--- src/rtl/mem_stage_ctrl_pkg.sv ---
// Shared types and constants for the memory-stage controller.
package mem_stage_ctrl_pkg;

    localparam int unsigned ADDR_W = 16;
    localparam int unsigned DATA_W = 16;
    localparam int unsigned REG_W  = 4;
    localparam int unsigned OP_W   = 4;

    localparam logic [OP_W-1:0] OP_LW = 4'b0101;
    localparam logic [OP_W-1:0] OP_SW = 4'b0110;

    typedef enum logic {
        IDLE   = 1'b0,
        ACCESS = 1'b1
    } state_e;

    // Command presented to the data memory while a request is outstanding.
    typedef struct packed {
        logic              wr;
        logic [ADDR_W-1:0] addr;
        logic [DATA_W-1:0] wdata;
    } mem_cmd_t;

    // Writeback payload handed to the register file stage.
    typedef struct packed {
        logic              valid;
        logic              we;
        logic [REG_W-1:0]  dst;
        logic [DATA_W-1:0] data;
    } wb_pkt_t;

    // Memory is halfword addressed: the byte-select bit is forced low.
    function automatic logic [ADDR_W-1:0] align_half(input logic [ADDR_W-1:0] a);
        return {a[ADDR_W-1:1], 1'b0};
    endfunction

endpackage

--- src/rtl/mem_timeout_ctr.sv ---
// Counts ACCESS cycles without an ack; flags the cycle in which the wait budget runs out.
module mem_timeout_ctr #(
    parameter int unsigned TIMEOUT = 15
) (
    input  logic clk,
    input  logic rst_n,
    input  logic clear,
    input  logic enable,
    output logic expired
);

    localparam int unsigned CNT_W = (TIMEOUT > 0) ? $clog2(TIMEOUT + 1) : 1;
    localparam logic [CNT_W-1:0] CNT_MAX  = CNT_W'(TIMEOUT);
    localparam logic [CNT_W-1:0] CNT_LAST = CNT_W'((TIMEOUT > 0) ? TIMEOUT - 1 : 0);

    logic [CNT_W-1:0] cnt_q;

    // Saturating wait counter, cleared at the start of every access.
    always_ff @(posedge clk or negedge rst_n) begin
        if (!rst_n) begin
            cnt_q <= '0;
        end else if (clear) begin
            cnt_q <= '0;
        end else if (enable && (cnt_q != CNT_MAX)) begin
            cnt_q <= cnt_q + CNT_W'(1);
        end
    end

    // Expires on the ack-less cycle that would bring the count to TIMEOUT.
    assign expired = (TIMEOUT != 0) && enable && (cnt_q == CNT_LAST);

endmodule

--- src/rtl/mem_stage_ctrl.sv ---
// Memory-stage controller: passes ALU results to writeback, runs LW/SW memory handshakes.
module mem_stage_ctrl
    import mem_stage_ctrl_pkg::*;
#(
    parameter int unsigned TIMEOUT = 15,
    parameter int unsigned OPW     = 4
) (
    input  logic              clk,
    input  logic              rst_n,
    input  logic              ex_valid,
    output logic              ex_ready,
    input  logic [OPW-1:0]    ex_op,
    input  logic [ADDR_W-1:0] ex_result,
    input  logic [DATA_W-1:0] ex_store_data,
    input  logic [REG_W-1:0]  ex_dst,
    input  logic              ex_wen,
    output logic              mem_req,
    output logic              mem_wr,
    output logic [ADDR_W-1:0] mem_addr,
    output logic [DATA_W-1:0] mem_wdata,
    input  logic              mem_ack,
    input  logic [DATA_W-1:0] mem_rdata,
    output logic              wb_valid,
    output logic              wb_we,
    output logic [REG_W-1:0]  wb_dst,
    output logic [DATA_W-1:0] wb_data,
    output logic              err_timeout
);

    state_e           state_q, state_d;
    mem_cmd_t         cmd_q, cmd_d;
    logic             req_q, req_d;
    logic [REG_W-1:0] dst_q, dst_d;
    wb_pkt_t          wb_q, wb_d;
    logic             err_q, err_d;

    logic ctr_clear;
    logic ctr_en;
    logic ctr_expired;
    logic op_is_sw;
    logic op_is_mem;

    assign op_is_sw  = (ex_op == OPW'(OP_SW));
    assign op_is_mem = op_is_sw || (ex_op == OPW'(OP_LW));

    mem_timeout_ctr #(
        .TIMEOUT (TIMEOUT)
    ) u_timeout_ctr (
        .clk     (clk),
        .rst_n   (rst_n),
        .clear   (ctr_clear),
        .enable  (ctr_en),
        .expired (ctr_expired)
    );

    // State and registered outputs; reset abandons any access in flight.
    always_ff @(posedge clk or negedge rst_n) begin
        if (!rst_n) begin
            state_q <= IDLE;
            cmd_q   <= '0;
            req_q   <= 1'b0;
            dst_q   <= '0;
            wb_q    <= '0;
            err_q   <= 1'b0;
        end else begin
            state_q <= state_d;
            cmd_q   <= cmd_d;
            req_q   <= req_d;
            dst_q   <= dst_d;
            wb_q    <= wb_d;
            err_q   <= err_d;
        end
    end

    // Next-state and next-output logic; wb_valid is a single-cycle pulse.
    always_comb begin
        state_d   = state_q;
        cmd_d     = cmd_q;
        req_d     = req_q;
        dst_d     = dst_q;
        wb_d      = wb_q;
        wb_d.valid = 1'b0;
        err_d     = err_q;
        ctr_clear = 1'b0;
        ctr_en    = 1'b0;

        unique case (state_q)
            IDLE: begin
                if (ex_valid) begin
                    if (op_is_mem) begin
                        state_d     = ACCESS;
                        req_d       = 1'b1;
                        cmd_d.wr    = op_is_sw;
                        cmd_d.addr  = align_half(ex_result);
                        cmd_d.wdata = ex_store_data;
                        dst_d       = ex_dst;
                        ctr_clear   = 1'b1;
                    end else begin
                        wb_d.valid = 1'b1;
                        wb_d.we    = ex_wen;
                        wb_d.dst   = ex_dst;
                        wb_d.data  = ex_result;
                    end
                end
            end
            ACCESS: begin
                ctr_en = !mem_ack;
                if (mem_ack) begin
                    state_d    = IDLE;
                    req_d      = 1'b0;
                    wb_d.valid = 1'b1;
                    wb_d.we    = !cmd_q.wr;
                    wb_d.dst   = dst_q;
                    wb_d.data  = cmd_q.wr ? cmd_q.addr : mem_rdata;
                end else if (ctr_expired) begin
                    state_d    = IDLE;
                    req_d      = 1'b0;
                    err_d      = 1'b1;
                    wb_d.valid = 1'b1;
                    wb_d.we    = 1'b0;
                    wb_d.dst   = dst_q;
                end
            end
            default: state_d = IDLE;
        endcase
    end

    assign ex_ready    = (state_q == IDLE);
    assign mem_req     = req_q;
    assign mem_wr      = cmd_q.wr;
    assign mem_addr    = cmd_q.addr;
    assign mem_wdata   = cmd_q.wdata;
    assign wb_valid    = wb_q.valid;
    assign wb_we       = wb_q.we;
    assign wb_dst      = wb_q.dst;
    assign wb_data     = wb_q.data;
    assign err_timeout = err_q;

endmodule
--- config.mk ---
export PLATFORM = ihp-sg13g2
export DESIGN_NAME = mem_stage_ctrl
export DESIGN_NICKNAME = d
export VERILOG_FILES = /design/src/rtl/mem_stage_ctrl_pkg.sv /design/src/rtl/mem_timeout_ctr.sv /design/src/rtl/mem_stage_ctrl.sv
export SDC_FILE = /design/constraint.sdc
export NUM_CORES = 1
export LEC_CHECK = 0
export BUFFER_PORTS_ARGS = -buffer_cell sg13g2_buf_4
export CAP_MARGIN = 10
export CORE_MARGIN = 20
export CORE_UTILIZATION = 54
export CTS_CLUSTER_DIAMETER = 60
export DETAILED_ROUTE_END_ITERATION = 8
export PLACE_DENSITY = 0.95
export SLEW_MARGIN = 10
export SYNTH_ARGS = -nofsm -noshare
export SYNTH_HDL_FRONTEND = slang
export SYNTH_SLANG_ARGS = --single-unit
export TNS_END_PERCENT = 50
--- constraint.sdc ---
create_clock -name clk -period 2.2 [get_ports clk]
set_input_delay 0.33 -clock clk [delete_from_list [all_inputs] [get_ports clk]]
set_output_delay 0.33 -clock clk [all_outputs]
set_load 0.03 [all_outputs]
==> flow_summary.toml, run 1 <==
[layout]
fillCellCount = 348
area_growth_pct = 42.3
diodes = 0
drive_gt1_share_pct = 34.5
fin_nets = 448

[route]
drc = 0
ant_nets = 0
wl_um = 12600
drt_iter0_drc = 181
routed-via-count = 2345
via_per_inst = 5.86
wire_per_inst_um = 31.5
firstDrtPassIters = 4

[sta]
slew_headroom_pct = 87.4
rsz0062_at_grt = "false"
fmax_mhz = 758
drv_fanout = 1
min_period_ns = 1.32
post-route-period-util_pct = 59.9
maxSlewViolCount = 0
skew_ns = 0.00560
hold_viol = 0
worst_slack_ns = 0.881
tightest_slew_ns = 0.316
setup-violations-final = 0
finalSetupTns_ns = 0

[pwr]
pwr-share-clk_pct = 24.4
intPower_mw = 2.89
p_total_mw = 3.76
peakVddDrop_mv = 4.13
comb_power_share_pct = 21.1
switching_power_uw = 870
p_sw_share_pct = 23.2
seqPwrFrac_pct = 54.4
p_per_area_nw_per_um2 = 507
leakage_nw = 187

[grt]
grt_use_metal2_pct = 24.2
grt_pass1_wl_um = 18700
grt_max_degree = 17
use_metal3_pct = 14.0
grt_overflow = 0
grt_busiest_layer = "Metal2"
first_global_vias = 2497
antenna_found_initial = 0
grt_usage_pct = 9.21
grtUsagemetal4_pct = 0

[yosys]
synthXorXnorAreaFrac_pct = 0.279
synth_top_area_share_pct = 61.2
ys_seq_elements = 65
synthSimpleGateAreaFrac_pct = 4.60
syn_inst = 239
synthMuxAreaShare_pct = 17.4
synthTopCellsByCount = "dfrbpq_1 (65), mux2_1 (50), inv_1 (27), o21ai_1 (24), a22oi_1 (20)"
synth_compound_area_share_pct = 10.3
synth_area_leader_cell = "dfrbpq_1"
synth.distinct_cells = 24
synth_area_um2 = 5210
yosys_warnings = 1
avgSynthCellArea_um2 = 21.8
ys.flop_type = "dfrbpq_1"
synth_comb_area_leader = "multiplexers"
synthTopCellsByArea = "dfrbpq_1 (61%), mux2_1 (17%), o21ai_1 (4.2%)"
yosysMostFrequentCell = "dfrbpq_1"
synthesis.nets = 300
yosysSeqAreaShare_pct = 61.2

[setup_path]
r2r-end = "mem_addr[15]"
crit_type = "reg -> out"
startpoint_type = "flop"
cp.required_ns = 1.87
r2r_slack_ns = 0.89
cp-end-kind = "primary output"
reg2reg_from = "state_q"
critical_path.cell_chain = "buf_1 -> buf_4"
worst-path-buf-inv = 2
cpLargestDelayFamily = "buffers and inverters"
crit_slowest_cell = "buf_1"
r2r_cells = 5
arrival_ns = 0.99
critPathMaxFanout = 8
max_stage_delay_ns = 0.25

[die]
die_w_um = 138
num_tap_cells = 0
die_h_um = 138
core-area_um2 = 9250
die_area_um2 = 19100
start_util_pct = 56.3
std_cell_rows = 25
num_io_pins = 119

[hold_path]
hold_end = "mem_wr"
hold_path_class = "in -> reg"
hold_start = "ex_op[1]"
min_path_cells = 3

[outcome]
outcome = "finished, violations left"
violations = "max-fanout violations"

[clock_network]
ctsResizeCount = 0
cts_buffers = 17
cts.sinks = 65
clk_pin_slew_ns = 0.03
ctsLongestPathBuffers = 2
post_cts.repair.setup_buffers = 0
cts-root-buf = "buf_4"
hold_buffers = 0
cts-htree-levels = 4
worstSkewPairLatency_ns = 0.33
cts_tree = "done"

[flow_run]
maxCapViolations = 0

[placed_design]
numPortBuffers = 117
globalplace.congestion = 0.571
post-place-ws_ns = 0.693
hpwl_um = 10200
-- flip-flops by register name, summed over array words and instances, names as in the netlist, 4 cells and up --
signal               flops
mem_addr                15
dst_q                    4
mem_wdata               16
wb_dst                   4
u_timeout_ctr.cnt_q      4
wb_data                 16
-- power by group through the flow --
| stage | sequential (mW) | clock, mW | combinational (mW) |
|---|---|---|---|
| after floorplan | 2.22 | 0 | 0.199 |
| after global placement | 2.04 | 0 | 0.777 |
| final | 2.04 | 0.917 | 0.794 |
| after global routing | 2.06 | 0.977 | 0.842 |
| after CTS | 2.05 | 0.928 | 0.803 |
| after detailed placement | 2.06 | 0 | 0.800 |
-- stage by stage --
| stage | instance area (um^2) | hold WS, ns | utilization (%) | instances |
|---|---|---|---|---|
| 2_1_floorplan | 5210 | 0.275 | - | 239 |
| 3_3_place_gp | 6930 | 0.278 | 74.9 | 368 |
| 3_5_place_dp | 6930 | 0.281 | 74.9 | 368 |
| 4_1_cts | 7410 | 0.167 | 80.1 | 400 |
| 5_1_grt | 7410 | 0.153 | 80.1 | 400 |
| 6_report | 7410 | 0.174 | 80.1 | 400 |
-- worst max path at each step --
stage,from,to,cells after the start
after detailed placement,ex_valid,mem_addr[15],6
after global routing,state_q,mem_addr[15],5
after CTS,mem_wr,mem_wr,2
final,mem_wr,mem_wr,2
after floorplan,ex_op[2],wb_data[10],6
after global placement,ex_op[1],wb_data[1],7
-- kinds of logic after synthesis --
kind of cell | Yosys count
AOI/OAI and AO/OA | 54
muxes | 50
buffers and inverters | 42
DFF | 65
xor gates and xnor gates | 1
and+or+nand+nor | 26
other | 1
-- worst register-to-register path: stages, from the launching register on --
cell and delay (ns):
dfrbpq_1 0.22, nor2b_1 0.13, nand3_1 0.24, buf_2 0.19, buf_1 0.21, mux2_1 0.20
-- layer usage --
| layer | vias to the layer above | routed length [um] |
|---|---|---|
| Metal4 | 0 | 151 |
| Metal2 | 1120 | 6980 |
| Metal3 | 34 | 5490 |
| Metal5 | - | 0 |
| Metal1 | 1191 | - |
-- final cells by class --
class	count	area, um^2	share of cell area (%)
Timing Repair Buffer	144	1900	25.6
Inverter	27	147	1.98
Multi-Input combinational cell	131	1700	22.9
Clock inverter	15	81.6	1.10
Sequential cell	65	3180	43.0
Clock buffer	17	392	5.29
Tie cell	1	7.26	0.0980
-- cell usage in the layout (no fill, tap or decap), drive strengths merged, types with 3 or more instances in the layout --
cell	count
buf	161
dfrbpq	65
mux2	50
inv	42
o21ai	24
a22oi	20
a21oi	7
and2	7
nand3	5
nor3	3
nor2b	3
a21o	3
No activity file was read; power rests on OpenSTA's default activity.
==> run 2, diff against run 1 <==
Settings changed: CORE_UTILIZATION 54 to 45, PLACE_DENSITY 0.95 to 0.89.
Clock period 2.2 ns to 1.05 ns, I/O delays scaled along.
==> flow_summary.toml, run 2 (synthesis gave the netlist of run 1 again) <==
[outcome]
outcome = "finished, violations left"
violations = "max-fanout violations"

[die]
std_cell_rows = 27
num_tap_cells = 0
die_h_um = 148
core-area_um2 = 10900
num_io_pins = 119
die_area_um2 = 21800
die_w_um = 148
start_util_pct = 47.7

[flow_run]
maxCapViolations = 0

[setup_path]
cpMostUsedCell = "nor3_1"
critical_path.cell_chain = "buf_2 -> nor2b_2 -> nand3_1 -> nor3_1 -> nor3_1"
critPathMaxFanout = 8
crit_slowest_cell = "dfrbpq_1"
cp-end-kind = "flop"
max_stage_delay_ns = 0.21
r2r_cells = 5
startpoint_type = "flop"
crit_type = "reg -> reg"
cp.required_ns = 1.26
r2r_slack_ns = 0.07
arrival_ns = 1.19

[sta]
skew_ns = 0.00488
drv_fanout = 1
slew_headroom_pct = 90.7
maxSlewViolCount = 0
tightest_slew_ns = 0.232
setup-violations-final = 0
post-route-period-util_pct = 93.1
hold_viol = 0
rsz0062_at_grt = "false"
min_period_ns = 0.977
holdWs_ns = 0.0158
fmax_mhz = 1020

[hold_path]
min_path_cells = 3
hold_path_class = "in -> reg"

[placed_design]
numPortBuffers = 117
post-place-cells = 375
hpwl_um = 10000
globalplace.congestion = 0.572

[clock_network]
ctsLongestPathBuffers = 2
cts.sinks = 65
worstSkewPairLatency_ns = 0.33
cts_tree = "done"
cts_buffers = 17
cts-root-buf = "buf_4"
clk_pin_slew_ns = 0.03
cts-htree-levels = 4

[route]
drt_iter0_drc = 111
wl_metal4_um = 228
dr.max_layer_used = "Metal4"
via_per_inst = 5.64
wl_metal2_um = 7190
ant_nets = 0
wire_per_inst_um = 30.4
drc = 0
firstDrtPassIters = 4
route.metal3.wl_um = 5210
routed-via-count = 2342
wl_um = 12600

[pwr]
p_total_mw = 7.90
peakVddDrop_mv = 10.4
intPower_mw = 6.08
seqPwrFrac_pct = 54.1
switching_power_mw = 1.81
comb_power_share_pct = 21.5
p_per_area_nw_per_um2 = 1030
leakage_nw = 273
p_sw_share_pct = 23.0
pwr-share-clk_pct = 24.4

[layout]
stdcell_count = 415
area_growth_pct = 47.4
diodes = 0
final_cell_mix = "buf_4 (126), dfrbpq_1 (64), mux2_1 (50), inv_1 (42), o21ai_1 (24)"
final_common_cell = "buf_4"
drive_gt1_share_pct = 38.1
fin_nets = 463

[grt]
antenna_found_initial = 0
grt_pass1_wl_um = 18500
grt_usage_pct = 7.96
grt_overflow = 0
grt_max_degree = 17
first_global_vias = 2476
-- run 2: final timing paths --
path,from,endpoint
max,state_q,u_timeout_ctr.cnt_q[2]
min,ex_op[1],mem_wr
max reg2reg,state_q,u_timeout_ctr.cnt_q[2]
min reg2reg,err_timeout,err_timeout
max in group asynchronous,rst_n,mem_wdata[3]
min in group asynchronous,rst_n,state_q
-- run 2: repair_timing --
action | CTS | global route
pin swaps | 0 | 1
resized for setup | 1 | 4
hold buffers | 0 | 8
setup buffers | 0 | 0
hold endpoints to repair | 0 | 8
endpoints found under the setup margin | 1 | 26
-- run 2: power by group through the flow --
stage	combinational [mW]	clock [mW]	sequential, mW
2_1_floorplan	0.417	0	4.66
3_3_place_gp	1.65	0	4.28
3_5_place_dp	1.69	0	4.30
4_1_cts	1.70	1.95	4.28
5_1_grt	1.80	2.07	4.32
6_report	1.70	1.93	4.27
-- run 2: final cells by class --
class	count	area, um^2
Clock buffer	17	392
Clock inverter	15	81.6
Fill cell	502	3250
Inverter	27	147
Multi-Input combinational cell	131	1710
Sequential cell	65	3190
Tie cell	1	7.26
Timing Repair Buffer	159	2150
-- run 2: critical path, delay by kind of cell (launching register included) --
family / cells / cell delay (ns)
flip-flops: 1 / 0.21
AND/OR/NAND/NOR: 4 / 0.52
buffers and inverters: 1 / 0.13
-- run 2: layer usage --
metal | track usage (%) | vias to the layer above
Metal3 | 11.5 | 48
Metal1 | - | 1218
Metal2 | 21.7 | 1076
Metal5 | 0 | -
Metal4 | 0 | 0
-- run 2: stage by stage --
step / worst slack [ns] / utilization (%) / TNS, ns / instance area, um^2
2_1_floorplan: 0.0657 / - / 0 / 5210
3_3_place_gp: 0.0436 / 64.6 / 0 / 7060
3_5_place_dp: -0.0533 / 64.6 / -0.384 / 7060
4_1_cts: 0.0176 / 68.9 / 0 / 7530
5_1_grt: 0.00797 / 70.2 / 0 / 7670
6_report: 0.0727 / 70.2 / 0 / 7670
==> run 3, diff against run 2 <==
Settings changed: PLACE_DENSITY 0.89 to 0.88, SYNTH_HIERARCHICAL set to 1.
==> flow_summary.toml, run 3 <==
[sta]
post-route-period-util_pct = 96.1
tightest_slew_ns = 0.212
hold_viol = 0
drv_fanout = 1
holdWs_ns = 0.0194
min_period_ns = 1.01
skew_ns = 0.00168
setup-violations-final = 0
maxSlewViolCount = 0
fmax_mhz = 991
slew_headroom_pct = 91.5

[yosys]
ys_seq_elements = 65
synth.distinct_cells = 28
synthTopCellsByCount = "dfrbpq_1 (65), mux2_1 (51), inv_1 (25), o21ai_1 (24), a22oi_1 (19)"
yosysMostFrequentCell = "dfrbpq_1"
synth_top_area_share_pct = 60.0
synth_area_um2 = 5310
synth_area_leader_cell = "dfrbpq_1"
avgSynthCellArea_um2 = 21.9
yosys_warnings = 4
synthTopCellsByArea = "dfrbpq_1 (60%), mux2_1 (17%), o21ai_1 (4.1%)"
syn_inst = 242
ys.flop_type = "dfrbpq_1"
yosysSeqAreaShare_pct = 60.0
synthesis.nets = 303

[die]
num_tap_cells = 0
die_h_um = 149
die_w_um = 149
core-area_um2 = 11400
die_area_um2 = 22100
start_util_pct = 46.4
std_cell_rows = 28
num_io_pins = 119

[clock_network]
cts.sinks = 65
worstSkewPairLatency_ns = 0.32
clk_pin_slew_ns = 0.03
cts_tree = "done"
cts-root-buf = "buf_4"
cts-htree-levels = 4
ctsLongestPathBuffers = 2
post_cts.repair.setup_buffers = 0
cts_buffers = 17

[route]
drt_iter0_drc = 93
via_per_inst = 5.66
wl_metal4_um = 175
drc = 0
wl_metal2_um = 7180
firstDrtPassIters = 4
route.metal3.wl_um = 5140
routed-via-count = 2359
ant_nets = 0
wire_per_inst_um = 29.9
wl_um = 12500

[grt]
grt_overflow = 0
grt_usage_pct = 7.71
grt_pass1_wl_um = 18400
antenna_found_initial = 0
grt_max_degree = 17
first_global_vias = 2556

[layout]
fin_nets = 465
final_common_cell = "buf_4"
final_cell_mix = "buf_4 (122), dfrbpq_1 (64), mux2_1 (51), inv_1 (39), o21ai_1 (24)"
fillCellCount = 538
drive_gt1_share_pct = 39.8
diodes = 0
area_growth_pct = 45.8

[placed_design]
hpwl_um = 10200
globalplace.congestion = 0.515
numPortBuffers = 117

[pwr]
peakVddDrop_mv = 32.1
p_per_area_nw_per_um2 = 1060
leakage_nw = 300
p_total_mw = 8.19

[setup_path]
crit_type = "reg -> reg"
startpoint_type = "flop"
cp-end-kind = "flop"
arrival_ns = 1.21
cp.required_ns = 1.25
critPathMaxFanout = 7

[outcome]
outcome = "finished, violations left"
violations = "max-fanout violations"

[flow_run]
maxCapViolations = 0

[hold_path]
hold_path_class = "in -> reg"
[run 3: cell count changes after synthesis, sizes merged, moves of 2 or more]
cell / delta
a21oi: -3
and2: -5
buf: -2
inv: -2
nand2: +3
nand2b: +5
nand3: -3
nor2: +4
nor3: +4
[run 3: what timing repair did]
| action | in CTS | in global routing |
|---|---|---|
| resized for setup | 2 | 4 |
| hold buffers | 0 | 1 |
| endpoints found under the setup margin | 5 | 23 |
| hold endpoints to repair | 0 | 1 |
| pin swaps | 0 | 4 |
[run 3: path summary, 6_finish.rpt]
kind	start	end	slack (ns)	depth (start not counted)
worst min-delay path	ex_op[1]	mem_wr	0.02	3
worst max-delay path	state_q	u_timeout_ctr/cnt_q[3]	0.04	6
worst max register to register	state_q	u_timeout_ctr/cnt_q[3]	0.04	6
min in group asynchronous	rst_n	wb_we	0.19	2
max in group asynchronous	rst_n	wb_data[9]	0.64	3
worst min register to register	err_timeout	err_timeout	0.29	1
[run 3: layout make-up]
type / instances / area [um^2] / share of cell area (%)
Timing Repair Buffer: 156 / 2120 / 27.4
Clock buffer: 17 / 392 / 5.06
Sequential cell: 65 / 3190 / 41.2
Clock inverter: 15 / 81.6 / 1.05
Tie cell: 1 / 7.26 / 0.0938
Inverter: 25 / 142 / 1.83
Multi-Input combinational cell: 138 / 1810 / 23.4
[run 3: worst max-delay path, stage by stage (launching register included)]
cell and delay (ns):
dfrbpq_2 0.22, inv_4 0.04, nor2_2 0.07, buf_1 0.15
nand3_1 0.18, or2_1 0.15, a21oi_2 0.07
[run 3: cells by family after synthesis]
logic type	synth area share, %
other cells	0.137
compound gates	9.86
flops	60.0
xor+xnor	0.547
buf+inv	6.08
simple gates	5.95
mux	17.4
[run 3: layer usage]
metal,share of wire [%],GRT usage [%]
Metal5,0,0
Metal4,1.4,0.191
Metal3,41,11.3
Metal2,57,20.6
[run 3: metrics by stage]
step           worst slack (ns)  instances  area (um^2)  TNS, ns  util (%)
2_1_floorplan            0.0225        242         5330        0         -
3_3_place_gp             0.0368        384         7220        0      63.2
3_5_place_dp            -0.0183        384         7220  -0.0295      63.2
4_1_cts                 0.00553        416         7700        0      67.4
5_1_grt                 -0.0148        417         7740  -0.0215      67.7
6_report                 0.0412        417         7740        0      67.7
[run 3: power breakdown]
part / switching [mW] / total [mW] / internal [mW]
combinational: 0.924 / 1.90 / 0.974
clock: 0.713 / 1.90 / 1.19
sequential: 0.275 / 4.39 / 4.11
